This design was run with a modified .lib file in place of the original IHP SG13G2 PDK's. Gate delays, capacitances and power were changed (see the excerpt below), so these are not the results of the original IHP SG13G2. The PDK's .lef, .gds and wire RC files are unchanged.

**config.mk**
```make
export PLATFORM = ihp-sg13g2
export DESIGN_NAME = factorial_engine_flat
export DESIGN_NICKNAME = d
export VERILOG_FILES = /design/src/rtl/factorial_engine_if.sv /design/src/rtl/factorial_engine.sv /design/src/flat_wrapper.sv
export SDC_FILE = /design/constraint.sdc
export NUM_CORES = 1
export LEC_CHECK = 0
export ABC_AREA = 0
export CAP_MARGIN = 20
export CORE_MARGIN = 18
export CORE_UTILIZATION = 29
export DETAILED_ROUTE_END_ITERATION = 10
export DONT_BUFFER_PORTS = 1
export LIB_FILES = /design/modified/sg13g2_stdcell_typ_1p20V_25C.lib
export MAX_ROUTING_LAYER = Metal4
export SLEW_MARGIN = 20
export SYNTH_ARGS = -nofsm -noshare
export SYNTH_HDL_FRONTEND = slang
export SYNTH_SLANG_ARGS = --single-unit
export TNS_END_PERCENT = 30
```
**constraint.sdc**
```tcl
create_clock -name clk -period 5.7 [get_ports clk]
set_input_delay 0 -clock clk [delete_from_list [all_inputs] [get_ports clk]]
set_output_delay 0 -clock clk [all_outputs]
set_load 0.02 [all_outputs]
```
**src/rtl/factorial_engine_if.sv**
```systemverilog
// Go/done handshake and result bundle for factorial_engine.
// The master drives the request; the slave (the engine) returns status and result.
interface factorial_engine_if #(
   parameter int unsigned SIZE = 8
);
   logic            go;
   logic            mode;
   logic [SIZE-1:0] n;
   logic [2:0]      curr_state;
   logic            busy;
   logic            done;
   logic            overflow;
   logic [SIZE-1:0] result;

   modport master (
      output go, mode, n,
      input  curr_state, busy, done, overflow, result
   );

   modport slave (
      input  go, mode, n,
      output curr_state, busy, done, overflow, result
   );
endinterface

```
**src/rtl/factorial_engine.sv**
```systemverilog
// Iterative n! / n!! engine behind a level go/done handshake.
// One multiply per CALC cycle, result modulo 2^SIZE, with a sticky overflow flag.
module factorial_engine #(
   parameter int unsigned SIZE = 8
) (
   input logic                clk,
   input logic                rst,
   factorial_engine_if.slave  bus
);

   typedef enum logic [2:0] {
      StIdle = 3'd0,
      StCalc = 3'd1,
      StDone = 3'd2
   } state_e;

   state_e            state_q;
   logic [SIZE-1:0]   cnt_q;
   logic [SIZE-1:0]   acc_q;
   logic [SIZE-1:0]   result_q;
   logic              step2_q;
   logic              overflow_q;

   logic [2*SIZE-1:0] prod;
   logic [SIZE-1:0]   step;
   logic              cnt_le1;

   assign prod    = {{SIZE{1'b0}}, acc_q} * {{SIZE{1'b0}}, cnt_q};
   assign step    = step2_q ? SIZE'(2) : SIZE'(1);
   assign cnt_le1 = (cnt_q[SIZE-1:1] == '0);

   always_ff @(posedge clk or posedge rst) begin
      if (rst) begin
         state_q    <= StIdle;
         cnt_q      <= '0;
         acc_q      <= '0;
         result_q   <= '0;
         step2_q    <= 1'b0;
         overflow_q <= 1'b0;
      end else begin
         case (state_q)
            StIdle: begin
               if (bus.go) begin
                  cnt_q      <= bus.n;
                  step2_q    <= bus.mode;
                  acc_q      <= SIZE'(1);
                  overflow_q <= 1'b0;
                  state_q    <= StCalc;
               end
            end
            StCalc: begin
               if (cnt_le1) begin
                  result_q <= acc_q;
                  state_q  <= StDone;
               end else begin
                  // cnt >= 2 here, so the subtraction never wraps
                  acc_q      <= prod[SIZE-1:0];
                  overflow_q <= overflow_q | (prod[2*SIZE-1:SIZE] != '0);
                  cnt_q      <= cnt_q - step;
               end
            end
            StDone: begin
               if (!bus.go) begin
                  state_q <= StIdle;
               end
            end
            default: state_q <= StIdle;
         endcase
      end
   end

   assign bus.curr_state = state_q;
   assign bus.busy       = (state_q == StCalc);
   assign bus.done       = (state_q == StDone);
   assign bus.overflow   = overflow_q;
   assign bus.result     = result_q;

endmodule

```
**src/flat_wrapper.sv**
```systemverilog
// flat-port wrapper written by rule: the top's interface ports become plain ports
module factorial_engine_flat 
#(
   parameter int unsigned SIZE = 8
)
  (clk, rst, bus_go, bus_mode, bus_n, bus_curr_state, bus_busy, bus_done, bus_overflow, bus_result);
  factorial_engine_if #(.SIZE(SIZE)) bus_i ();
  input logic clk;
  input logic rst;
  input wire logic [$bits(bus_i.go)-1:0] bus_go;
  input wire logic [$bits(bus_i.mode)-1:0] bus_mode;
  input wire logic [$bits(bus_i.n)-1:0] bus_n;
  output wire logic [$bits(bus_i.curr_state)-1:0] bus_curr_state;
  output wire logic [$bits(bus_i.busy)-1:0] bus_busy;
  output wire logic [$bits(bus_i.done)-1:0] bus_done;
  output wire logic [$bits(bus_i.overflow)-1:0] bus_overflow;
  output wire logic [$bits(bus_i.result)-1:0] bus_result;
  assign bus_i.go = bus_go;
  assign bus_i.mode = bus_mode;
  assign bus_i.n = bus_n;
  assign bus_curr_state = bus_i.curr_state;
  assign bus_busy = bus_i.busy;
  assign bus_done = bus_i.done;
  assign bus_overflow = bus_i.overflow;
  assign bus_result = bus_i.result;
  factorial_engine #(.SIZE(SIZE)) u_core (.clk(clk), .rst(rst), .bus(bus_i));
endmodule
```
**ihp-sg13g2_excerpts/config.mk**
```make
# Some lines of ihp-sg13g2/config.mk
# The design's config.mk overrides what is set with ?=.
export DONT_USE_CELLS += \
sg13g2_lgcp_1 \
sg13g2_sighold \
sg13g2_slgcp_1 \
sg13g2_dfrbp_2
export MIN_ROUTING_LAYER    ?= Metal2
export MAX_ROUTING_LAYER    ?= Metal5
```
**ihp-sg13g2_excerpts/tech.lef**
```lef
# Some lines of ihp-sg13g2/lef/sg13g2_tech.lef
LAYER Metal2
  TYPE ROUTING ;
  DIRECTION VERTICAL ;
  PITCH 0.48 ;
  WIDTH 0.20 ;
END Metal2
LAYER Metal3
  TYPE ROUTING ;
  DIRECTION HORIZONTAL ;
  PITCH 0.42 ;
  WIDTH 0.20 ;
END Metal3
LAYER Metal4
  TYPE ROUTING ;
  DIRECTION VERTICAL ;
  PITCH 0.48 ;
  WIDTH 0.20 ;
END Metal4
LAYER Metal5
  TYPE ROUTING ;
  DIRECTION HORIZONTAL ;
  PITCH 0.42 ;
  WIDTH 0.20 ;
END Metal5
# Some lines of ihp-sg13g2/lef/sg13g2_stdcell.lef
SITE CoreSite
  CLASS CORE ;
  SIZE 0.48 BY 3.78 ;
END CoreSite
```
**ihp-sg13g2_excerpts/setRC.tcl**
```tcl
# Some lines of ihp-sg13g2/setRC.tcl
# Resistance in kohm and capacitance in pF, per um of wire. Final timing uses extracted values instead.
set_layer_rc -layer Metal2 -resistance 2.53519E-03 -capacitance 1.69121E-04
set_layer_rc -layer Metal3 -resistance 1.54329E-03 -capacitance 1.82832E-04
set_layer_rc -layer Metal4 -resistance 6.31424E-04 -capacitance 1.66454E-04
set_layer_rc -layer Metal5 -resistance 6.84051E-04 -capacitance 8.57431E-05
set_wire_rc -signal -resistance 2.07259E-03 -capacitance 1.73072E-04
set_wire_rc -clock -resistance 2.48603E-03 -capacitance 1.44812E-04
```
**ihp-sg13g2_excerpts/modified/cells.lib**
```liberty
/* modified .lib (not the original values) */
/* Excerpt of the modified library that the flow read. Cells: for some kinds of gate, the type with
   the most total area after synthesis. Some cells of the worst setup path after synthesis are
   included. Some of that path's arcs have their delay table, with only the index points near the
   path's slews and loads. Where several tables fit an arc's edges, the slowest sets its delay;
   tables that set no delay on this path are left out. The other tables are samples, cut to their
   first index points. Everything else is left out. */
/* /design/modified/sg13g2_stdcell_typ_1p20V_25C.lib (modified) */
library (sg13g2_stdcell_typ_1p20V_25C) {
  delay_model : table_lookup;
  capacitive_load_unit (1,pf);
  leakage_power_unit : "1pW";
  time_unit : "1ns";
  voltage_unit : "1V";
  nom_voltage : 1.2;
  power_lut_template (POWER_7x7ds1) {
    variable_1 : input_transition_time;
    variable_2 : total_output_net_capacitance;
  }
  lu_table_template (TIMING_DELAY_7x7ds1) {
    variable_1 : input_net_transition;
    variable_2 : total_output_net_capacitance;
  }
  power_lut_template (passive_POWER_7x1ds1) {
    variable_1 : input_transition_time;
  }
  cell (sg13g2_a21oi_1) {
    area : 9.072;
    cell_leakage_power : 192.321;
    pin (Y) {
      direction : "output";
      function : "!((A1*A2)+B1)";
    }
    pin (A1) {
      direction : "input";
      capacitance : 0.00331531;
    }
    pin (A2) {
      direction : "input";
      capacitance : 0.00335444;
    }
    pin (B1) {
      direction : "input";
      capacitance : 0.00316612;
    }
  }
  cell (sg13g2_a22oi_1) {
    area : 10.8486;
    pin (Y) {
      direction : "output";
      function : "!((A1*A2)+(B1*B2))";
      timing () {
        related_pin : "A1";
        timing_sense : negative_unate;
        timing_type : combinational;
        when : "(A2 * B1)";
        cell_fall (TIMING_DELAY_7x7ds1) {
          index_1 ("0.0186, 0.0966, 0.174");
          index_2 ("0.001, 0.0234");
          values ( \
            "0.059615, 0.187158", \
            "0.101956, 0.24349", \
            "0.129265, 0.293619" \
          );
        }
      }
    }
    pin (A1) {
      direction : "input";
      capacitance : 0.00341397;
    }
    pin (A2) {
      direction : "input";
      capacitance : 0.00340526;
    }
    pin (B1) {
      direction : "input";
      capacitance : 0.00334166;
    }
    pin (B2) {
      direction : "input";
      capacitance : 0.00331693;
    }
  }
  cell (sg13g2_and2_1) {
    area : 9.072;
    cell_leakage_power : 349.529;
    pin (X) {
      direction : "output";
      function : "(A*B)";
      timing () {
        related_pin : "A";
        timing_sense : positive_unate;
        timing_type : combinational;
        cell_rise (TIMING_DELAY_7x7ds1) {
          index_1 ("0.0186, 0.0966");
          index_2 ("0.001, 0.0234");
          values ( \
            "0.0609937, 0.124275", \
            "0.0906082, 0.154785" \
          );
        }
      }
    }
    pin (A) {
      direction : "input";
      capacitance : 0.00205947;
    }
    pin (B) {
      direction : "input";
      capacitance : 0.00205426;
    }
  }
  cell (sg13g2_buf_1) {
    area : 7.2576;
    cell_leakage_power : 138.999;
    pin (X) {
      direction : "output";
      function : "A";
    }
    pin (A) {
      direction : "input";
      capacitance : 0.00212759;
    }
  }
  cell (sg13g2_buf_4) {
    area : 14.5152;
    pin (X) {
      direction : "output";
      function : "A";
      timing () {
        related_pin : "A";
        timing_sense : positive_unate;
        timing_type : combinational;
        cell_rise (TIMING_DELAY_7x7ds1) {
          index_1 ("0.0186, 0.0966");
          index_2 ("0.001, 0.0936");
          values ( \
            "0.0822007, 0.169908", \
            "0.130572, 0.219651" \
          );
        }
      }
    }
    pin (A) {
      direction : "input";
      capacitance : 0.00348002;
    }
  }
  cell (sg13g2_dfrbpq_1) {
    area : 48.9888;
    cell_leakage_power : 898.508;
    pin (Q) {
      direction : "output";
      function : "IQ";
      timing () {
        related_pin : "CLK";
        timing_sense : non_unate;
        timing_type : rising_edge;
        cell_rise (TIMING_DELAY_7x7ds1) {
          index_1 ("0.0186, 0.0966, 0.174");
          index_2 ("0.001, 0.0234");
          values ( \
            "0.131302, 0.186107", \
            "0.162862, 0.21815", \
            "0.184424, 0.23961" \
          );
        }
      }
    }
    pin (CLK) {
      direction : "input";
      capacitance : 0.00216035;
      internal_power () {
        rise_power (passive_POWER_7x1ds1) {
          index_1 ("0.0186, 0.0966");
          values ( \
            "0.0141399, 0.0136454" \
          );
        }
      }
    }
    pin (D) {
      direction : "input";
      capacitance : 0.0011073;
    }
    pin (RESET_B) {
      direction : "input";
      capacitance : 0.00396759;
    }
    ff (IQ,IQN) {
      clear : "RESET_B'";
      clocked_on : "CLK";
      next_state : "D";
    }
  }
  cell (sg13g2_inv_1) {
    area : 5.4432;
    cell_leakage_power : 128.527;
    pin (Y) {
      direction : "output";
      function : "!(A)";
      timing () {
        related_pin : "A";
        timing_sense : negative_unate;
        timing_type : combinational;
        cell_rise (TIMING_DELAY_7x7ds1) {
          index_1 ("0.0186, 0.0966, 0.174");
          index_2 ("0.001, 0.0234");
          values ( \
            "0.0187139, 0.0772562", \
            "0.0362484, 0.115915", \
            "0.045008, 0.146537" \
          );
        }
      }
    }
    pin (A) {
      direction : "input";
      capacitance : 0.00229396;
    }
  }
  cell (sg13g2_mux2_1) {
    area : 18.144;
    cell_leakage_power : 317.777;
    pin (X) {
      direction : "output";
      function : "(!S*A0)+(S*A1)";
      timing () {
        related_pin : "A0";
        timing_sense : positive_unate;
        timing_type : combinational;
        cell_rise (TIMING_DELAY_7x7ds1) {
          index_1 ("0.0186, 0.0966, 0.174");
          index_2 ("0.001, 0.0234");
          values ( \
            "0.0730967, 0.138437", \
            "0.105955, 0.171603", \
            "0.128315, 0.194789" \
          );
        }
      }
    }
    pin (A0) {
      direction : "input";
      capacitance : 0.0020298;
    }
    pin (A1) {
      direction : "input";
      capacitance : 0.00210577;
    }
    pin (S) {
      direction : "input";
      capacitance : 0.00368673;
    }
  }
  cell (sg13g2_nand2_1) {
    area : 7.2576;
    cell_leakage_power : 127.556;
    pin (Y) {
      direction : "output";
      function : "!(A*B)";
      internal_power () {
        related_pin : "B";
        rise_power (POWER_7x7ds1) {
          index_1 ("0.0186, 0.0966");
          index_2 ("0.001, 0.0234");
          values ( \
            "0.00303068, 0.0032599", \
            "0.00279366, 0.0030484" \
          );
        }
      }
    }
    pin (A) {
      direction : "input";
      capacitance : 0.00219331;
    }
    pin (B) {
      direction : "input";
      capacitance : 0.00226337;
    }
  }
  cell (sg13g2_nand3b_1) {
    area : 12.7008;
    pin (Y) {
      direction : "output";
      function : "!(!A_N*B*C)";
      timing () {
        related_pin : "B";
        timing_sense : negative_unate;
        timing_type : combinational;
        cell_rise (TIMING_DELAY_7x7ds1) {
          index_1 ("0.0966, 0.174");
          index_2 ("0.001, 0.0234");
          values ( \
            "0.0718669, 0.17213", \
            "0.0910828, 0.216109" \
          );
        }
      }
    }
    pin (A_N) {
      direction : "input";
      capacitance : 0.00168915;
    }
    pin (B) {
      direction : "input";
      capacitance : 0.00225955;
    }
    pin (C) {
      direction : "input";
      capacitance : 0.00227228;
    }
  }
  cell (sg13g2_nor2_1) {
    area : 7.2576;
    cell_leakage_power : 170.822;
    pin (Y) {
      direction : "output";
      function : "!(A+B)";
    }
    pin (A) {
      direction : "input";
      capacitance : 0.00331434;
    }
    pin (B) {
      direction : "input";
      capacitance : 0.00318178;
    }
  }
  cell (sg13g2_nor3_1) {
    area : 9.072;
    pin (Y) {
      direction : "output";
      function : "!(A+B+C)";
      timing () {
        related_pin : "C";
        timing_sense : negative_unate;
        timing_type : combinational;
        cell_rise (TIMING_DELAY_7x7ds1) {
          index_1 ("0.0966, 0.174, 0.3294");
          index_2 ("0.001, 0.0234");
          values ( \
            "0.0639424, 0.228256", \
            "0.0771182, 0.252518", \
            "0.095544, 0.300369" \
          );
        }
      }
    }
    pin (A) {
      direction : "input";
      capacitance : 0.00328197;
    }
    pin (B) {
      direction : "input";
      capacitance : 0.00329426;
    }
    pin (C) {
      direction : "input";
      capacitance : 0.00315965;
    }
  }
  cell (sg13g2_o21ai_1) {
    area : 9.072;
    cell_leakage_power : 255.813;
    pin (Y) {
      direction : "output";
      function : "!((A1+A2)*B1)";
      timing () {
        related_pin : "B1";
        timing_sense : negative_unate;
        timing_type : combinational;
        when : "(!A1 * A2)";
        cell_rise (TIMING_DELAY_7x7ds1) {
          index_1 ("0.0186, 0.0966, 0.174");
          index_2 ("0.001, 0.0234");
          values ( \
            "0.0285703, 0.113211", \
            "0.0544913, 0.160509", \
            "0.0681384, 0.199961" \
          );
        }
      }
    }
    pin (A1) {
      direction : "input";
      capacitance : 0.00259609;
    }
    pin (A2) {
      direction : "input";
      capacitance : 0.00257226;
    }
    pin (B1) {
      direction : "input";
      capacitance : 0.00247142;
    }
  }
  cell (sg13g2_or2_1) {
    area : 9.072;
    cell_leakage_power : 199.917;
    pin (X) {
      direction : "output";
      function : "(A+B)";
      timing () {
        related_pin : "A";
        timing_sense : positive_unate;
        timing_type : combinational;
        cell_rise (TIMING_DELAY_7x7ds1) {
          index_1 ("0.0186, 0.0966, 0.174");
          index_2 ("0.001, 0.0234, 0.039");
          values ( \
            "0.052421, 0.113777, 0.15417", \
            "0.0869833, 0.148826, 0.189268", \
            "0.109272, 0.171924, 0.212327" \
          );
        }
      }
    }
    pin (A) {
      direction : "input";
      capacitance : 0.00254281;
    }
    pin (B) {
      direction : "input";
      capacitance : 0.00236603;
    }
  }
  cell (sg13g2_tielo) {
    area : 7.2576;
    cell_leakage_power : 103.548;
    pin (L_LO) {
      direction : "output";
      function : "0";
    }
  }
  cell (sg13g2_xnor2_1) {
    area : 14.5152;
    cell_leakage_power : 451.859;
    pin (Y) {
      direction : "output";
      function : "!(A^B)";
      internal_power () {
        related_pin : "B";
        rise_power (POWER_7x7ds1) {
          index_1 ("0.0186, 0.0966");
          index_2 ("0.001, 0.0234, 0.039");
          values ( \
            "0.00715919, 0.00712944, 0.00696702", \
            "0.00685572, 0.00699761, 0.00696313" \
          );
        }
      }
    }
    pin (A) {
      direction : "input";
      capacitance : 0.00404769;
    }
    pin (B) {
      direction : "input";
      capacitance : 0.00366358;
    }
  }
  cell (sg13g2_xor2_1) {
    area : 14.5152;
    pin (X) {
      direction : "output";
      function : "(A^B)";
      timing () {
        related_pin : "A";
        timing_sense : positive_unate;
        timing_type : combinational;
        when : "!B";
        cell_rise (TIMING_DELAY_7x7ds1) {
          index_1 ("0.0186, 0.0966");
          index_2 ("0.001, 0.0234, 0.039");
          values ( \
            "0.0941044, 0.269388, 0.387879", \
            "0.1424, 0.316796, 0.43558" \
          );
        }
      }
    }
    pin (A) {
      direction : "input";
      capacitance : 0.00413659;
    }
    pin (B) {
      direction : "input";
      capacitance : 0.00369764;
    }
  }
}
```
# results with the modified .lib
# Use of the excerpt's cells after synthesis
# synth_cell_usage
lib_cell,n,area_um2
dfrbpq_1,28,1371.7
xnor2_1,51,740.3
nand2_1,85,616.9
o21ai_1,46,417.3
xor2_1,16,232.2
buf_1,31,225.0
a21oi_1,22,199.6
mux2_1,11,199.6
nor2_1,26,188.7
a22oi_1,13,141.0
and2_1,15,136.1
nor3_1,12,108.9
or2_1,10,90.7
inv_1,9,49.0
nand3b_1,2,25.4
buf_4,1,14.5
tielo,1,7.3
types not in the excerpt (12),67,740.3
all cells,446,5504.4

# Worst setup path after synthesis, arc by arc
# OpenSTA, ideal clock, no wires.
# synth_launch
path_kind,reg2reg
launch_clk_at_ns,0.0000
# synth_arcs
lib_cell,arc,edges,input_transition_ns,fanout,load_cap_pF,cell_delay_ns,t_out_ns
dfrbpq_1,CLK to Q,rise to rise,0.0000,1,0.0036,0.1302,0.1302
buf_4,A to X,rise to rise,0.0229,6,0.0148,0.0979,0.2281
buf_2,A to X,rise to rise,0.0376,10,0.0258,0.1198,0.3479
a22oi_1,A1 to Y,rise to fall,0.0738,1,0.0024,0.0983,0.4462
o21ai_1,A2 to Y,fall to rise,0.0738,4,0.0132,0.1824,0.6286
xor2_1,A to X,rise to fall,0.1828,4,0.0121,0.1996,0.8282
nor3_1,C to Y,fall to rise,0.1385,7,0.0223,0.2330,1.0612
a22oi_1,B1 to Y,rise to fall,0.2515,1,0.0024,0.1338,1.1950
o21ai_1,B1 to Y,fall to rise,0.0975,1,0.0042,0.0698,1.2648
xor2_1,A to X,rise to rise,0.0928,3,0.0098,0.2088,1.4736
xor2_1,B to X,rise to rise,0.1468,2,0.0056,0.1927,1.6662
nand4_1,C to Y,rise to fall,0.1039,1,0.0022,0.1464,1.8126
nand3b_1,B to Y,fall to rise,0.1037,1,0.0011,0.0741,1.8867
# synth_path_end
arrival_time_ns,1.8867
required_time_ns,5.5943
setup_slack_ns,3.7076

# results with the modified .lib
==> results.json <==
{
  "grt_pass1_vias": 3039,
  "tightest_slew_ns": 0.346,
  "path_cells": "buf_1 > nand2_1 > xor2_1 > xor2_1 > xnor2_1 > xnor2_1 > xor2_1 > nand2b_1 > o21ai_1 > nand3_1 > a22oi_1",
  "grt_use_metal3_pct": 7.22,
  "antenna_cells": 0,
  "max-cap-violations": 0,
  "tap_cells": 0,
  "synth_seq_area_share_pct": 24.9,
  "wl_per_cell_um": 23.8,
  "final-max-slew-violation-count": 0,
  "syn_area_per_cell_um2": 12.3,
  "hold_viol": 0,
  "mostFrequentLayoutCell": "nand2_1",
  "status": "finished clean",
  "crit_top_cell": "xor2_1",
  "crit_path_end_kind": "flip-flop",
  "crit_required_ns": 5.82,
  "cp_max_fo": 8,
  "top_level_ports": 26,
  "wl_um": 10900,
  "grt_busiest_layer": "Metal2",
  "cts-root-buf": "buf_4",
  "endpoint": "u_core.bus.overflow",
  "via_per_inst": 6.61,
  "syn_nets": 458,
  "tns_ns": 0,
  "reg2reg_to": "u_core.bus.overflow",
  "die_height_um": 174,
  "core_area_um2": 18700,
  "die_area_um2": 30200,
  "hold_class": "input port to flip-flop",
  "cts.clk_slew.worst_paths_ns": 0.06,
  "grt_use_metal4_pct": 0,
  "cp_top_family": "XOR/XNOR gates",
  "drc_errors": 0,
  "finalSetupViolations": 0,
  "synth_area_um2": 5500,
  "die_w_um": 174,
  "worstPathArrival_ns": 2.65,
  "grt_pass1_wl_um": 18200,
  "rows": 36,
  "period_share_pct": 44.4,
  "cts_tree": "built",
  "min_period_ns": 2.53,
  "startpoint": "u_core.cnt_q[4]",
  "fmax_mhz": 395,
  "netlist_instances": 446,
  "finish.net_count": 473,
  "ys_ff_latch": 28,
  "cts_max_level": 2,
  "drive_gt1_share_pct": 1.53,
  "rrSetupSlack_ns": 3.17,
  "r2r-start": "u_core.cnt_q[4]",
  "cts.path.max_buffers": 2,
  "reg2regPathDepth": 11,
  "synth.distinct_cells": 29,
  "dr_total_vias": 3035,
  "worst_slack_ns": 3.17,
  "rsz0062_at_grt": "false",
  "grt_max_degree": 9,
  "place_ws_ns": 3.18,
  "antenna_found_initial": 0,
  "clock_latency_ns": 0.23,
  "ant_nets": 0,
  "crit_slowest_cell": "xnor2_1",
  "layout_common_cells": "85 x nand2_1, 51 x xnor2_1, 46 x o21ai_1",
  "yosysWarningCount": 1,
  "crit_path_start_kind": "flip-flop",
  "drv_fanout": 0,
  "cpPeakStageDelay_ns": 0.34,
  "drt_iter0_markers": 285,
  "syn2layout_area_growth_pct": 3.39,
  "cts_sinks": 28,
  "gp_congestion": 0.598,
  "grt-ovfl-total": 0,
  "cp_num_cells": 11,
  "track_usage_pct": 6.88,
  "worstHoldStart": "bus_go",
  "fin_skew_ns": 0.0104,
  "numCtsBuffers": 5,
  "initial_utilization_pct": 29.5,
  "critPathKind": "flip-flop to flip-flop",
  "path_buf_inv": 1,
  "slew_headroom_pct": 86.2,
  "grt_use_metal2_pct": 13.3,
  "portBuffers": 0,
  "synthFlopType": "dfrbpq_1",
  "hpwl_um": 8900,
  "drtPass1Iterations": 4
}
## layer usage
metal	part of all wire [%]	wire length [um]
Metal5	0	0
Metal4	4.3	468
Metal3	41	4480
Metal2	55	5990
## repair_timing
action	4_1_cts	5_1_grt
endpoints found under the setup margin	0	0
resized for setup	0	0
hold buffers	11	0
setup buffers	0	0
hold endpoints to repair	16	0
## flip-flops by register name (all words and copies together), names as in the netlist
name	cells
u_core.bus.curr_state	2
u_core.step2_q	1
u_core.bus.result	8
u_core.acc_q	8
u_core.bus.overflow	1
u_core.cnt_q	8
## Yosys cell counts, types with 4 or more instances
cell,count,area share [%]
nand2_1,85,11
a221oi_1,7,1.8
nand3_1,15,2.5
nand4_1,5,0.99
dfrbpq_1,28,25
nand2b_1,7,1.2
a21oi_1,22,3.6
xor2_1,16,4.2
mux2_1,11,3.6
nor4_1,10,2.0
nor3_1,12,2.0
nor2b_1,10,1.6
buf_1,31,4.1
and2_1,15,2.5
xnor2_1,51,13
a22oi_1,13,2.6
nor2_1,26,3.4
o21ai_1,46,7.6
and3_1,4,0.92
or2_1,10,1.6
inv_1,9,0.89
## logic make-up after synthesis
group | count (synthesis) | share of synthesized area [%]
AO/OA/AOI/OAI | 92 | 16.6
XOR/XNOR | 67 | 17.7
buffers and inverters | 45 | 6.43
flip-flops | 28 | 24.9
multiplexers | 11 | 3.63
other | 1 | 0.132
AND/OR/NAND/NOR | 202 | 30.6
## area by class of cell
class	count	area, um2
Sequential cell	28	1370
Multi-Input combinational cell	372	3770
Tie cell	1	7.26
Timing Repair Buffer	44	419
Clock buffer	5	72.6
Fill cell	1290	13000
Inverter	9	49.0
## per-stage QoR
stage | hold slack (ns) | utilization, % | instances | cell area, um2
after floorplan | 0.106 | - | 446 | 5500
after global placement | 0.119 | 29.1 | 443 | 5440
after detailed placement | 0.117 | 29.1 | 443 | 5440
after CTS | 0.0958 | 30.5 | 459 | 5690
after global routing | 0.124 | 30.5 | 459 | 5690
final | 0.0931 | 30.5 | 459 | 5690
## worst min path at each step
| stage | to | slack [ns] | depth (start not counted) |
|---|---|---|---|
| 6_report | u_core.acc_q[0] | 0.09 | 2 |
| 5_1_grt | u_core.acc_q[1] | 0.12 | 4 |
| 4_1_cts | u_core.acc_q[0] | 0.1 | 2 |
| 3_5_place_dp | u_core.step2_q | 0.12 | 1 |
| 3_3_place_gp | u_core.step2_q | 0.12 | 1 |
| 2_1_floorplan | u_core.bus.curr_state[1] | 0.11 | 2 |
Power is not shown: default switching activity piles up to over one toggle a cycle in this logic, so the estimate is an artifact.
